**src/rtl/debounce_pkg.sv**
```systemverilog
// debounce_pkg: shared definitions for the debounce / edge-detect block.
//   - state_e     : 2-bit FSM encoding shared by RTL and anyone decoding it
//   - DEF_*       : default qualification times for a 100 MHz clock
//   - max_int     : helper used to size the shared counter width
package debounce_pkg;

  typedef enum logic [1:0] {
    IDLE_LOW  = 2'b00,
    WAIT_HIGH = 2'b01,
    IDLE_HIGH = 2'b10,
    WAIT_LOW  = 2'b11
  } state_e;

  // 10 ms and 1 s at 100 MHz.
  localparam int DEF_DEBOUNCE_CYCLES = 1_000_000;
  localparam int DEF_LONG_CYCLES     = 100_000_000;

  function automatic int max_int(input int a, input int b);
    return (a > b) ? a : b;
  endfunction

endpackage

```
**src/rtl/debounce_edge_detect_if.sv**
```systemverilog
// debounce_edge_detect_if: signal bundle between the input synchronizer,
// the debouncer and the consuming control logic.
//   sync_in    : synchronized raw level (driven by master)
//   level_out  : debounced level
//   rise_pulse : one-cycle strobe on accepted 0->1
//   fall_pulse : one-cycle strobe on accepted 1->0
//   long_pulse : one-cycle long-press strobe (0 when feature disabled)
// master = synchronizer/consumer side, slave = debouncer.
interface debounce_edge_detect_if;
  logic sync_in;
  logic level_out;
  logic rise_pulse;
  logic fall_pulse;
  logic long_pulse;

  modport master (
    output sync_in,
    input  level_out, rise_pulse, fall_pulse, long_pulse
  );

  modport slave (
    input  sync_in,
    output level_out, rise_pulse, fall_pulse, long_pulse
  );
endinterface

```
**src/rtl/stable_counter.sv**
```systemverilog
// stable_counter: clear/set/increment counter with terminal-count compares.
//   clk, reset : clock, synchronous active-high reset
//   clr        : force count to 0 (highest priority)
//   set        : force count to 1 (first sample of a new level)
//   inc        : count+1, saturating at TERM (never wraps)
//   term       : count == TERM
//   near       : count == TERM-1 (TERM must be >= 1)
module stable_counter #(
  parameter int W    = 4,
  parameter int TERM = 3
) (
  input  logic clk,
  input  logic reset,
  input  logic clr,
  input  logic set,
  input  logic inc,
  output logic term,
  output logic near
);

  localparam logic [W-1:0] TERM_V = W'(TERM);
  localparam logic [W-1:0] NEAR_V = W'(TERM - 1);

  logic [W-1:0] count_q, count_d;

  always_comb begin
    count_d = count_q;
    if (clr)                          count_d = '0;
    else if (set)                     count_d = W'(1);
    else if (inc && count_q != TERM_V) count_d = count_q + 1'b1;
  end

  always_ff @(posedge clk) begin
    if (reset) count_q <= '0;
    else       count_q <= count_d;
  end

  assign term = (count_q == TERM_V);
  assign near = (count_q == NEAR_V);

endmodule

```
**src/rtl/debounce_edge_detect.sv**
```systemverilog
// debounce_edge_detect: contact-bounce filter with rise/fall strobes.
// A level change is accepted only after DEBOUNCE_CYCLES consecutive samples
// of the new level; any shorter excursion restarts qualification at zero.
//   clk, reset : clock, synchronous active-high reset
//   bus        : debounce_edge_detect_if.slave (sync_in in; level_out,
//                rise_pulse, fall_pulse, long_pulse out, all registered)
// Optional: define DEBOUNCE_LONG_PRESS_EN to emit one long_pulse per press
// once the debounced level has stayed high for LONG_CYCLES cycles;
// otherwise long_pulse is tied to 0.
module debounce_edge_detect
  import debounce_pkg::*;
#(
  parameter int DEBOUNCE_CYCLES = DEF_DEBOUNCE_CYCLES,
  parameter int LONG_CYCLES     = DEF_LONG_CYCLES
) (
  input  logic                  clk,
  input  logic                  reset,
  debounce_edge_detect_if.slave bus
);

  localparam int CNT_W = $clog2(max_int(DEBOUNCE_CYCLES, LONG_CYCLES));

  state_e state_q, state_d;
  logic   level_q, level_d;
  logic   rise_q,  rise_d;
  logic   fall_q,  fall_d;

  logic deb_clr, deb_set, deb_inc;
  logic deb_term;
  logic deb_near_unused;

  // Counter holds the number of consecutive new-level samples seen so far;
  // reaching DEBOUNCE_CYCLES-1 while one more matching sample arrives
  // completes qualification.
  stable_counter #(
    .W    (CNT_W),
    .TERM (DEBOUNCE_CYCLES - 1)
  ) u_deb_cnt (
    .clk   (clk),
    .reset (reset),
    .clr   (deb_clr),
    .set   (deb_set),
    .inc   (deb_inc),
    .term  (deb_term),
    .near  (deb_near_unused)
  );

  always_comb begin
    state_d = state_q;
    level_d = level_q;
    rise_d  = 1'b0;
    fall_d  = 1'b0;
    deb_clr = 1'b0;
    deb_set = 1'b0;
    deb_inc = 1'b0;
    unique case (state_q)
      IDLE_LOW: begin
        if (bus.sync_in) begin
          state_d = WAIT_HIGH;
          deb_set = 1'b1;
        end else begin
          deb_clr = 1'b1;
        end
      end
      WAIT_HIGH: begin
        if (!bus.sync_in) begin
          state_d = IDLE_LOW;
          deb_clr = 1'b1;
        end else if (deb_term) begin
          state_d = IDLE_HIGH;
          deb_clr = 1'b1;
          level_d = 1'b1;
          rise_d  = 1'b1;
        end else begin
          deb_inc = 1'b1;
        end
      end
      IDLE_HIGH: begin
        if (!bus.sync_in) begin
          state_d = WAIT_LOW;
          deb_set = 1'b1;
        end else begin
          deb_clr = 1'b1;
        end
      end
      WAIT_LOW: begin
        if (bus.sync_in) begin
          state_d = IDLE_HIGH;
          deb_clr = 1'b1;
        end else if (deb_term) begin
          state_d = IDLE_LOW;
          deb_clr = 1'b1;
          level_d = 1'b0;
          fall_d  = 1'b1;
        end else begin
          deb_inc = 1'b1;
        end
      end
      default: begin
        state_d = IDLE_LOW;
        deb_clr = 1'b1;
      end
    endcase
  end

  always_ff @(posedge clk) begin
    if (reset) begin
      state_q <= IDLE_LOW;
      level_q <= 1'b0;
      rise_q  <= 1'b0;
      fall_q  <= 1'b0;
    end else begin
      state_q <= state_d;
      level_q <= level_d;
      rise_q  <= rise_d;
      fall_q  <= fall_d;
    end
  end

  assign bus.level_out  = level_q;
  assign bus.rise_pulse = rise_q;
  assign bus.fall_pulse = fall_q;

`ifdef DEBOUNCE_LONG_PRESS_EN
  logic lp_inc, lp_clr;
  logic lp_term, lp_near;
  logic long_q, long_d;

  // Count only cycles that begin and end in IDLE_HIGH, so entry and any
  // bounce into WAIT_LOW leave the count at zero.
  assign lp_inc = (state_q == IDLE_HIGH) && (state_d == IDLE_HIGH);
  assign lp_clr = !lp_inc;

  stable_counter #(
    .W    (CNT_W),
    .TERM (LONG_CYCLES - 1)
  ) u_lp_cnt (
    .clk   (clk),
    .reset (reset),
    .clr   (lp_clr),
    .set   (1'b0),
    .inc   (lp_inc),
    .term  (lp_term),
    .near  (lp_near)
  );

  // Fire on the step into LONG_CYCLES-1; saturation keeps near low after.
  always_comb begin
    long_d = lp_inc && lp_near && !lp_term;
  end

  always_ff @(posedge clk) begin
    if (reset) long_q <= 1'b0;
    else       long_q <= long_d;
  end

  assign bus.long_pulse = long_q;
`else
  assign bus.long_pulse = 1'b0;
`endif

endmodule

```
**src/flat_wrapper.sv**
```systemverilog
// flat-port wrapper written by rule: the top's interface ports become plain ports
module debounce_edge_detect_flat import debounce_pkg::*;
#(
  parameter int DEBOUNCE_CYCLES = DEF_DEBOUNCE_CYCLES,
  parameter int LONG_CYCLES     = DEF_LONG_CYCLES
)
  (clk, reset, bus_sync_in, bus_level_out, bus_rise_pulse, bus_fall_pulse, bus_long_pulse);
  debounce_edge_detect_if bus_i ();
  input  logic clk;
  input  logic reset;
  input wire logic [$bits(bus_i.sync_in)-1:0] bus_sync_in;
  output wire logic [$bits(bus_i.level_out)-1:0] bus_level_out;
  output wire logic [$bits(bus_i.rise_pulse)-1:0] bus_rise_pulse;
  output wire logic [$bits(bus_i.fall_pulse)-1:0] bus_fall_pulse;
  output wire logic [$bits(bus_i.long_pulse)-1:0] bus_long_pulse;
  assign bus_i.sync_in = bus_sync_in;
  assign bus_level_out = bus_i.level_out;
  assign bus_rise_pulse = bus_i.rise_pulse;
  assign bus_fall_pulse = bus_i.fall_pulse;
  assign bus_long_pulse = bus_i.long_pulse;
  debounce_edge_detect #(.DEBOUNCE_CYCLES(DEBOUNCE_CYCLES), .LONG_CYCLES(LONG_CYCLES)) u_core (.clk(clk), .reset(reset), .bus(bus_i));
endmodule
```
**config.mk**
```make
export PLATFORM = asap7
export DESIGN_NAME = debounce_edge_detect_flat
export DESIGN_NICKNAME = d
export VERILOG_FILES = /design/src/rtl/debounce_pkg.sv /design/src/rtl/debounce_edge_detect_if.sv /design/src/rtl/stable_counter.sv /design/src/rtl/debounce_edge_detect.sv /design/src/flat_wrapper.sv
export SDC_FILE = /design/constraint.sdc
export NUM_CORES = 1
export LEC_CHECK = 0
export ABC_AREA = 1
export BUFFER_PORTS_ARGS = -buffer_cell BUFx2_ASAP7_75t_R
export CORE_MARGIN = 0.5
export CORE_UTILIZATION = 40
export CORNER = BC
export CTS_BUF_LIST = BUFx16f_ASAP7_75t_R
export DETAILED_ROUTE_END_ITERATION = 10
export SYNTH_ARGS = -nofsm -noshare
export SYNTH_HDL_FRONTEND = slang
export SYNTH_SLANG_ARGS = --single-unit
```
**constraint.sdc**
```tcl
# times in ps, capacitances in fF
create_clock -name clk -period 305 [get_ports clk]
set_clock_uncertainty 15 [all_clocks]
set_input_delay 45.75 -clock clk [delete_from_list [all_inputs] [get_ports clk]]
set_output_delay 45.75 -clock clk [all_outputs]
set_load 2 [all_outputs]
```
* After elaboration in Yosys (flattened, before gate mapping)
Index checks and enable logic that the tools add are counted.
** Word-level totals
- Word-level logic and storage cells :: 58
- Register bits :: 32
- Latch bits :: 0
- Input port bits :: 3
- Output and inout bits :: 4
- ROM bits :: 0
- Memories kept :: 0
- RAM bits :: 0
** Operators by class
- $lt $le $gt $ge :: 0
- Equal/unequal tests :: 13
- Shift operators :: 0
- Divide/modulo/power cells :: 0
- Bitwise operators :: 3
- $mul :: 0
- Reduce and logical (&&, ||, !) cells :: 10
- Multiplexer cells :: 25
- $add $sub $neg :: 1
** Operators by type and width (number)
- $add 27x1->27 const B :: 1
- $eq 27x20->1 const B :: 1
- $ne 27x20->1 const B :: 1
- $mux 1 :: 14
- $mux 2 :: 6
- $reduce_or 3->1 :: 3
- $ne 2x2->1 const B :: 4
- $pmux 2 s4 :: 1
- $ne 3x2->1 const B :: 2
- $pmux 1 s2 :: 3
- $reduce_and 5->1 :: 1
- $eq 2x2->1 const B :: 2
- $ne 2x1->1 const B :: 2
- $pmux 1 s4 :: 1
- $reduce_and 4->1 :: 1
- $reduce_bool 2->1 :: 2
- $not 1->1 :: 3
- $eq 2x1->1 const B :: 1
- $logic_not 2->1 :: 1
- $reduce_or 2->1 :: 1
- $logic_and 1x1->1 :: 1

* Logic depth before layout (Yosys ltp)
Gate-level depths: netlist of the first run.
- Depth in word-level cells :: 7
- Depth in mapped cells :: 9
- Mapped depth without buffers :: 8

* By module
A second synthesis of the first run with hierarchy kept.
** Unflattened totals
- Cells, all modules :: 313
- Area total of the unflattened synthesis :: 36.508 µm²
** Modules (own cells, without submodules)
- stable_counter :: area an instance 32.222 µm², seq. area each 7.873 µm², cells an instance 278, instances 1
- debounce_edge_detect :: area an instance 4.287 µm², seq. area each 1.458 µm², cells an instance 35, instances 1

* Worst setup path after synthesis of the first run
OpenSTA, ideal clock, no wires.
- Path type :: register to register
- Start point :: register u_core.u_deb_cnt.count_q[0]
- End point :: register u_core.u_deb_cnt.count_q[26]
- Data arrival time :: 187.1 ps
- Data required time :: 275.1 ps
- Stages on the path, launching flop included :: 8
- Slack :: 88.0 ps
- Library setup time :: 14.9 ps
- Path through :: DFFHQNx1 NOR2x2 NAND2x2 NOR2x1 AOI21x1 NAND2x2 BUFx12f AOI21x1
** Between the ends
- Word-level cells in the longest chain between the ends :: 5
- Elaborated cells between the ends (all ways) :: 13
** Ends and longest elaborated chain
- start, declared :: line stable_counter.sv:24 : logic [W-1:0] count_q, count_d;
- start signal, assigned :: line stable_counter.sv:35 : else count_q <= count_d;
- $eq 27x20->1 :: line stable_counter.sv:38 : assign term = (count_q == TERM_V);
- $mux 1 :: line debounce_edge_detect.sv:69, debounce_edge_detect.sv:90
- $mux 1 (on tied branches) :: line debounce_edge_detect.sv:87, debounce_edge_detect.sv:66
- $pmux 1 s4 or $pmux 1 s2 (tied branches) :: line debounce_edge_detect.sv:56 : unique case (state_q)
- $reduce_or 3->1 (no line) or $logic_and 1x1->1 (tied branches)
Several ways; a longest one is shown, not always the timed one.
A chain may end at the register's enable or synchronous reset.

* Final worst setup path of the first run
- Start point :: register u_core.u_deb_cnt.count_q[0]
- End point :: register u_core.u_deb_cnt.count_q[23]
The elaborated chain is that of the path after synthesis.

==> results of run 1 <==
## registers in the layout, summed over array words and instances, names as in the netlist
register	count
u_core.bus.level_out	1
u_core.bus.fall_pulse	1
u_core.state_q	2
u_core.u_deb_cnt.count_q	27
u_core.bus.rise_pulse	1
## routing by layer
| metal | vias to the layer above | global-route usage |
|---|---|---|
| M5 | 0 | 0.0215 |
| M4 | 12 | 0.0192 |
| M7 | - | 0 |
| M2 | 781 | 0.143 |
| M3 | 29 | 0.104 |
| M6 | 0 | 0 |
| M1 | 640 | - |
## placed cells by master (no fill, tap or decap)
cell      synthesis  routed
NAND3x2           1       1
BUFx2             3       5
AOI21x1           6       6
BUFx6f            0       1
NOR3x1            9       9
OR4x1             3       3
OA31x2            1       1
NOR2x1           33      33
XNOR2x2           5       5
AND4x1           11      11
OAI21x1           6       6
AND3x1            6       6
OA21x2            1       1
OR2x2             3       3
INVx2             0       1
NAND2x1          18      18
BUFx3             1       2
AND2x2            8       8
NAND3x1           4       4
XOR2x2            3       3
BUFx16f           0       5
NAND2x2           3       3
INVx1            24      25
NOR3x2            1       1
TIELOx1           1       1
AND2x4            1       1
DFFHQNx1         32      32
NOR2x2           12      12
## where the power goes
group / internal [mW] / switching, mW
clock network: 0.150 / 0.0667
registers: 0.161 / 0.00118
logic: 0.00389 / 0.00836
## synth_stat cells (4+ instances only)
cell	n	area share
NAND2x1	18	0.060
AND2x2	8	0.027
NOR2x2	12	0.066
NOR3x1	9	0.055
OAI21x1	6	0.027
AND4x1	11	0.043
INVx1	24	0.040
NOR2x1	33	0.11
AND3x1	6	0.020
DFFHQNx1	32	0.35
AOI21x1	6	0.027
XNOR2x2	5	0.030
NAND3x1	4	0.024
## area by class of cell
type / count / area share
Tie cell: 1 / 0.00146
Tap cell: 58 / 0.0566
Multi-Input combinational cell: 135 / 0.515
Sequential cell: 32 / 0.312
Timing Repair Buffer: 8 / 0.0229
Clock buffer: 5 / 0.0537
Inverter: 24 / 0.0351
Clock inverter: 2 / 0.00341
## stage by stage
step | hold WS, ps | cell area (um^2) | setup slack, ps
final | 11.1 | 29.9 | 77.6
after global placement | 32.3 | 28.2 | 77.5
after CTS | 10.7 | 29.9 | 78.8
after global routing | 9.45 | 29.9 | 69.8
after floorplan | 27.1 | 26.4 | 88.0
after detailed placement | 32.7 | 28.2 | 75.6
## cells by family after synthesis
family | synth area share
buffers and inverters | 0.0614
and+or+nand+nor | 0.469
DFF | 0.354
other | 0.00166
xor gates and xnor gates | 0.0486
AOI/OAI and AO/OA | 0.0652
## worst paths after layout
check                                              end  cells past startpoint                                startpoint
min reg2reg          u_core.bus.level_out$_SDFFE_PP0P_                      3         u_core.bus.level_out$_SDFFE_PP0P_
min           u_core.u_deb_cnt.count_q[0]$_SDFFE_PP0P_                      2                                     reset
max          u_core.u_deb_cnt.count_q[23]$_SDFFE_PP0P_                      7  u_core.u_deb_cnt.count_q[0]$_SDFFE_PP0P_
max reg2reg  u_core.u_deb_cnt.count_q[23]$_SDFFE_PP0P_                      7  u_core.u_deb_cnt.count_q[0]$_SDFFE_PP0P_
==> impl_results.md, run 1 <==
* Leak at between 15 and 20 nW
* Slew @ Worst Pin at between 60 and 70 ps
* Fraction of layout instances using a drive strength above 1 at 0.256
* Crit path buffers/inverters at 1
* Die Span Y at 9.12 um
* Final count of negative-setup-slack endpoints at 0
* Post-Synthesis Cells at 197
* Max FO, Critical Path at 9
* CTS Hold Bufs at 0
* FMAX at about 4.4 GHz
* Root buffer cell: BUFx16f
* TNS Setup at 0 ps
* Drt first pass iters at 2
* Critical path's slowest cell: DFFHQNx1
* FF-to-FF setup slack at around 78 ps
* Area grow syn2layout at 13.3%
* DR WL/cell at 1.33 um
* Vias per cell at about 5.5
* Worst EP arrival at approximately 230 ps
* CTS max path bufs at 2
* Nets at between 200 and 250
* Initial core utilization at 0.419
* Main synth FF type: DFFHQNx1
* GR Util All Layers at 0.0585
* Sequential cell area at 9.33 um^2
* H-tree Lvls at 2
* CP required at between 300 and 400 ps
* VDD IR max at 4.27 mV
* M3 WL post-DR at around 160 um
* Uppermost layer routed: M5
* Critical Path End Type: flip-flop
* Max cap viols at 0
* Worst Setup Start Kind: flip-flop
* FF+latch count, synth at 32
* I/O pin count at 7
* GRT overflow at 0
* CP delay by family, top: simple AND/OR/NAND/NOR gates
* Status: finished, final reports clean
* Hold Crit Class: input port to flip-flop
* Power Dens Cells at approximately 13000 mW/mm^2
* CTS clock-pin slew for the worst setup and hold paths at 7 ps
* Core area at 63.0 um^2
* CTS Buf Count at 5
* Warnings, synthesis at 1
* Synth cell types at 26
* Syn Std Cell Area at around 26 um^2
* ANT nets after route at 0
* Ant. Diodes at 0
* CP most frequent cell: NAND2x2
* Synth Net Count at 200
* Chip width at 9.12 um
* M4 WL at 11 um
* Post-Syn Area per Cell at roughly 0.13 um^2
* Non-Filler Instances at 265
* RSZ-0062 raised after global routing: false
* Critical path class: flip-flop to flip-flop
* Core Util, Final at 0.474
* Site row count at 29
* # DRC at 0
* Drt total wl at roughly 350 um
* Hold Vio Cnt, Final at 0
* CTS Sinks at 32
* Worst skew pair latency at 31 ps
* Area of the multi-input gates at 15.4 um^2
* Tot Pwr at just under 0.4 mW
* WL M2 at roughly 170 um
* Final max-slew violation count at 0
* Slew HR at 0.800
* Fillers at 300
* Detail Placement HPWL at roughly 270 um
* Vias in the first global route at between 1000 and 1500
* Port Buf Inserts at 5
* PostCTS Resize Cnt at 0
* First-pass GRT wire length at approximately 630 um
* Post-synthesis sequential area ratio at 0.354
* Fraction of registers with async set/reset at 0
* Die ar. at 83.2 um^2
* Min cycle time layout at roughly 230 ps
* Vias at 1462
* Postcts setup bufs at 0
* CP Cell Sequence: NOR2x2 -> NAND2x2 -> NOR2x1 -> AOI21x1 -> NAND2x2 -> BUFx6f -> NOR3x1
* Placed Cells incl. Taps at around 260
* Period Utilization, post-route at 0.746
* Initial DRC Count at 3
* CTS tree: done
* Gpl congestion at 0.497
* Largest net degree at the start of global routing at 14
* Slowest stage delay, CP at 53 ps
Power figures use the tool's default switching activity.
==> inputs of run 2 (changes only) <==
Settings changed: ABC_AREA 1 to 0.
Clock period 305 ps to 230 ps, I/O delays scaled along.
==> run 2 against run 1 <==
Effect of this change:
- worst hold slack better by 2.2 ps
- die area fell by 16%
- total power is 35% higher
==> impl_results.md, run 2 <==
* Status: finished, final reports clean
* Crit path buffers/inverters at 1
* Post-synthesis adder-cell area fraction at 0
* PostCTS Resize Cnt at 0
* Main synth FF type: DFFHQNx1
* Final count of negative-setup-slack endpoints at 0
* Warnings, synthesis at 1
* Min cycle time layout at approximately 220 ps
* Critical path's slowest cell: OR5x2
* Port Buf Inserts at 5
* Placed Cells incl. Taps at 230
* CTS max path bufs at 2
* H-tree Lvls at 2
* Critical path class: flip-flop to flip-flop
* Final max-slew violation count at 0
* WHS at 13.3 ps
* Vias in the first global route at roughly 1400
* Drt first pass iters at 2
* Critical Path End Type: flip-flop
* Largest net degree at the start of global routing at 12
* RSZ-0062 raised after global routing: false
* Detail Placement HPWL at 259 um
* Period Utilization, post-route at 0.977
* Worst EP arrival at 231 ps
* CTS Hold Bufs at 0
* Most frequent cells in the layout: 32 x DFFHQNx1, 19 x BUFx3, 16 x AND3x1
* CTS tree: done
* Non-Filler Instances at between 200 and 250
* GRT overflow at 0
* CP Cell Sequence: OR5x2 -> OR5x1 -> BUFx6f -> OR3x1 -> XOR2x2 -> AND2x2
* Fin area at 26.6 um^2
* DP Area at roughly 25 um^2
* Area grow syn2layout at 23.0%
* Slew @ Worst Pin at about 50 ps
* Hold Crit Class: input port to flip-flop
* Fraction of registers with async set/reset at 0
* Die ar. at between 60 and 70 um^2
* Top-count cell post-synth: DFFHQNx1
* Worst Setup Start Kind: flip-flop
* Synth Net Count at around 160
* Largest cells by area after synthesis: DFFHQNx1 43%, AND3x1 6.5%, NAND2x1 6.1%
* Gpl congestion at 0.484
* Post-Synthesis Cells at roughly 160
* Synth cell types at 27
* Hold Vio Cnt, Final at 0
* Complex-gate fraction of the synthesized area at 0.0823
* Nets at between 150 and 200
* Area of the multi-input gates at 11.0 um^2
* Slew HR at 0.844
* CP required at 237 ps
* Worst skew pair latency at roughly 32 ps
* Chip width at around 8.4 um
* CP delay by family, top: simple AND/OR/NAND/NOR gates
* Post-synthesis sequential area ratio at 0.432
* Site row count at 27
* Initial DRC Count at 37
* CTS Buf Count at 5
* I/O pin count at 7
* Power Dens Cells at slightly below 20000 mW/mm^2
* Commonest non-fill, non-tap cell in the layout: DFFHQNx1
* Fillers at 259
* Vias per cell at 6.10
* Leak at between 15 and 20 nW
* Sequential cell area at just over 9 um^2
* # DRC at 0
* CTS clock-pin slew for the worst setup and hold paths at between 7 and 8 ps
* Ant. Diodes at 0
* Syn Std Cell Area at 21.6 um^2
* DR WL/cell at around 1.5 um
* Max reg flops at 27
* Synth area leader: DFFHQNx1
* Post-Syn Area per Cell at about 0.14 um^2
* GR Util All Layers at 0.0706
* Initial core utilization at 0.407
* Largest reg by FF count: u_core.u_deb_cnt.count_q
* Slowest stage delay, CP at 40 ps
* Core area at about 53 um^2
* Core Util, Final at 0.500
* VDD IR max at approximately 5.2 mV
* CTS Sinks at 32
* Max cap viols at 0
* Vias at 1465
* Post-synth top area share at 0.432
* Fraction of layout instances using a drive strength above 1 at 0.339
* Drt total wl at 351 um
* Post-synthesis simple-gate area fraction at 0.390
* Largest family of logic cells by synthesized area: simple AND/OR/NAND/NOR gates
* FMAX at approximately 4.5 GHz
* Die Span Y at 8.35 um
* Max FO, Critical Path at 10
* First-pass GRT wire length at 605 um
* FF+latch count, synth at 32
* Largest regs: u_core.u_deb_cnt.count_q (27), u_core.state_q (2)
* Commonest cells post-synth: 32 x DFFHQNx1, 16 x AND3x1, 15 x NAND2x1
* Post-synthesis xor/xnor area fraction at 0.0371
* Root buffer cell: BUFx16f
* ANT nets after route at 0
## run 2: per-layer routing
layer	track usage	vias to the layer above	routed length (um)	part of all wire
M7	0	-	0	0
M6	0	0	0	0
M5	0.0235	0	9	0.026
M4	0.0261	11	16	0.046
M3	0.137	42	174	0.50
M2	0.158	802	150	0.43
M1	-	610	-	-
## run 2: timing repair
| action | 4_1_cts | 5_1_grt |
|---|---|---|
| setup endpoints to repair | 0 | 1 |
| hold endpoints to repair | 0 | 0 |
| setup buffers | 0 | 2 |
## run 2: worst register-to-register path: stages, from the launching register on
cell      delay, ps
DFFHQNx1         40
OR5x2            40
OR5x1            30
BUFx6f           18
OR3x1            32
XOR2x2           28
AND2x2           14
## run 2: layout make-up
type | count | area share
Multi-Input combinational cell | 109 | 0.414
Clock buffer | 5 | 0.0603
Tie cell | 1 | 0.00164
Sequential cell | 32 | 0.351
Timing Repair Buffer | 27 | 0.0927
Tap cell | 54 | 0.0592
Inverter | 9 | 0.0148
Clock inverter | 3 | 0.00658
## run 2: per-stage QoR
stage | setup slack (ps) | total power [mW] | setup TNS, ps
after floorplan | -12.0 | 0.230 | -32.5
after CTS | 4.02 | 0.530 | 0
after detailed placement | 1.35 | 0.235 | 0
after global routing | 2.40 | 0.538 | 0
after global placement | 3.41 | 0.234 | 0
final | 5.36 | 0.527 | 0
## run 2: path summary, 6_finish.rpt
path | start | to | slack [ps] | cells after the start
worst max-delay path | u_core.u_deb_cnt.count_q[3]$_SDFFE_PP0P_ | u_core.u_deb_cnt.count_q[21]$_SDFFE_PP0P_ | 5 | 6
worst min-delay path | bus_sync_in | u_core.bus.rise_pulse$_SDFF_PP0_ | 13 | 3
worst max register to register | u_core.u_deb_cnt.count_q[3]$_SDFFE_PP0P_ | u_core.u_deb_cnt.count_q[21]$_SDFFE_PP0P_ | 5 | 6
worst min register to register | u_core.u_deb_cnt.count_q[4]$_SDFFE_PP0P_ | u_core.u_deb_cnt.count_q[4]$_SDFFE_PP0P_ | 31 | 2
## run 2: cells by family (layout without fill, tap and decap cells)
group / after synthesis / count (layout)
buffers and inverters: 17 / 44
AOI/OAI and AO/OA: 16 / 16
xor gates and xnor gates: 5 / 5
and+or+nand+nor: 88 / 88
other: 1 / 1
DFF: 32 / 32
## run 2: power breakdown
part | internal [mW] | switching, mW
clock | 0.202 | 0.0956
sequential | 0.215 | 0.00160
combinational | 0.00666 | 0.00712
total | 0.423 | 0.104
==> inputs of run 3 (changes only) <==
Settings changed: CORE_UTILIZATION 40 to 60, PLACE_DENSITY set to 0.8.
==> run 3 against run 2 <==
Effect of this change:
- worst hold slack improved by 0.46 ps
- via count is 1.0% lower
- sequential power hardly changed
- die area down 30%
- cell count shrank 5.8%
- fmax decreased by 0.94%
- global-route usage is 2.9 points higher
- highest routed layer unchanged
==> impl_results.md, run 3 (synthesis gave the netlist of run 2 again) <==
* RSZ-0062 raised after global routing: true
* M3 WL post-DR at approximately 190 um
* Gpl congestion at between 0.4 and 0.5
* FF-to-FF End: u_core.u_deb_cnt.count_q[21]$_SDFFE_PP0P_
* CTS clock-pin slew for the worst setup and hold paths at 8 ps
* First-pass GRT wire length at approximately 620 um
* Hold Vio Cnt, Final at 0
* Slew HR at 0.856
* Final count of negative-setup-slack endpoints at 0
* Placed Cells incl. Taps at 218
* Max FO, Critical Path at 9
* Non-Filler Instances at 226
* GRT overflow at 0
* Fillers at roughly 170
* Chip width at around 7.0 um
* I/O pin count at 7
* M4 WL at around 18 um
* GR Util All Layers at 0.0992
* Most frequent cells in the layout: 32 x DFFHQNx1, 17 x BUFx3, 16 x AND3x1
* Detail Placement HPWL at roughly 250 um
* Die ar. at approximately 49 um^2
* Vias in the first global route at 1429
* Critical path's slowest cell: OR5x2
* H-tree Lvls at 2
* CTS tree: done
* Status: finished, final reports clean
* Largest reg by FF count: u_core.u_deb_cnt.count_q
* Initial core utilization at 0.613
* Leak at between 15 and 20 nW
* CTS Sinks at 32
* Fraction of layout instances using a drive strength above 1 at 0.341
* Nets at around 180
* CP required at 236 ps
* # DRC at 0
* Postcts setup bufs at 0
* Worst skew pair latency at between 30 and 40 ps
* Initial DRC Count at 14
* Cell depth of the worst hold path at 3
* Vias per cell at roughly 6.4
* Ant. Diodes at 0
* Drt first pass iters at 4
* Die Span Y at ~7.0 um
* FMAX at between 4 and 5 GHz
* Critical Path End Type: flip-flop
* Area of the multi-input gates at ~11 um^2
* Max reg flops at 27
* Worst min-delay path startpoint: bus_sync_in
* Final max-slew violation count at 0
* Port Buf Inserts at 5
* Slowest stage delay, CP at roughly 46 ps
* Core Util, Final at 0.736
* Area grow syn2layout at 20.2%
* VDD IR max at approximately 11 mV
* CTS max path bufs at 2
* Sequential cell area at 9.33 um^2
* ANT nets after route at 0
* Slew @ Worst Pin at 46.0 ps
* Root buffer cell: BUFx16f
* Largest net degree at the start of global routing at 11
* Core area at 35.3 um^2
* Crit Reg-Reg Startpoint: u_core.u_deb_cnt.count_q[2]$_SDFFE_PP0P_
* Largest regs: u_core.u_deb_cnt.count_q (27), u_core.state_q (2)
* Power Dens Cells at roughly 20000 mW/mm^2
* Hold Crit Class: input port to flip-flop
* WHS Endpoint: u_core.bus.rise_pulse$_SDFF_PP0_
* Period Utilization, post-route at 0.986
* FF-to-FF setup slack at around 3.2 ps
* Commonest non-fill, non-tap cell in the layout: DFFHQNx1
* DR WL/cell at 1.54 um
* Worst Setup Start Kind: flip-flop
* Min cycle time layout at between 200 and 250 ps
* Critical path class: flip-flop to flip-flop
* Site row count at 22
* Vias at 1450
* Drt total wl at roughly 350 um
* Worst EP arrival at ~230 ps
* WL M2 at about 130 um
* R2r worst-path depth at 5
* Max cap viols at 0
* CP most frequent cell: OR5x2
* CTS Buf Count at 5
* CP Cell Sequence: OR5x2 -> OR5x2 -> OR3x1 -> XOR2x2 -> AND2x2
[run 3: changes by cell type in the layout (fill, tap and decap cells not counted), sizes merged]
cell	delta
BUF	-4
[run 3: cell type report]
cell class | count | share of cell area
Timing Repair Buffer | 23 | 0.0769
Multi-Input combinational cell | 109 | 0.429
Sequential cell | 32 | 0.359
Tap cell | 44 | 0.0494
Clock inverter | 3 | 0.00673
Inverter | 9 | 0.0152
Tie cell | 1 | 0.00168
Clock buffer | 5 | 0.0617
[run 3: routing by layer]
metal | track usage | part of all wire
M2 | 0.212 | 0.38
M3 | 0.205 | 0.54
M4 | 0.0307 | 0.052
M5 | 0.0354 | 0.020
M6 | 0 | 0
M7 | 0 | 0
[run 3: how the worst max path moves through the flow]
stage	depth (start not counted)	startpoint	endpoint	slack, ps
after floorplan	7	u_core.u_deb_cnt.count_q[0]$_SDFFE_PP0P_	u_core.u_deb_cnt.count_q[14]$_SDFFE_PP0P_	-12
after global placement	6	u_core.u_deb_cnt.count_q[2]$_SDFFE_PP0P_	u_core.u_deb_cnt.count_q[11]$_SDFFE_PP0P_	0.2
after detailed placement	6	u_core.u_deb_cnt.count_q[2]$_SDFFE_PP0P_	u_core.u_deb_cnt.count_q[11]$_SDFFE_PP0P_	-3
after CTS	7	u_core.u_deb_cnt.count_q[2]$_SDFFE_PP0P_	u_core.u_deb_cnt.count_q[26]$_SDFFE_PP0P_	0.9
after global routing	5	u_core.u_deb_cnt.count_q[2]$_SDFFE_PP0P_	u_core.u_deb_cnt.count_q[21]$_SDFFE_PP0P_	-1
final	5	u_core.u_deb_cnt.count_q[2]$_SDFFE_PP0P_	u_core.u_deb_cnt.count_q[21]$_SDFFE_PP0P_	3
[run 3: repair_timing]
| item | 4_1_cts | 5_1_grt |
|---|---|---|
| cloned | 0 | 0 |
| endpoints found under the setup margin | 1 | 9 |
| hold buffers | 0 | 0 |
| resized for setup | 1 | 2 |
[run 3: power breakdown]
group          internal (mW)  leakage, nW  switching (mW)
clock                  0.201         1.73          0.0955
sequential             0.215         5.27         0.00186
combinational        0.00636         10.5         0.00704
[run 3: critical path, delay by kind of cell (launching register included)]
kind             cells  cell delay (ps)
XOR/XNOR             1               27
AND/OR/NAND/NOR      4              136
flip-flops           1               37
[run 3: metrics by stage]
stage                     hold WS [ps]  instance area (um^2)  setup TNS, ps  worst slack (ps)  power, mW
after floorplan                   26.6                  21.6          -32.5             -12.0      0.230
after global placement            31.6                  24.0              0             0.249      0.234
after detailed placement          33.2                  24.0          -2.65             -2.65      0.234
after CTS                         14.2                  25.8              0             0.924      0.529
after global routing              14.4                  26.0          -1.68             -1.14      0.536
final                             13.7                  26.0              0              3.24      0.527
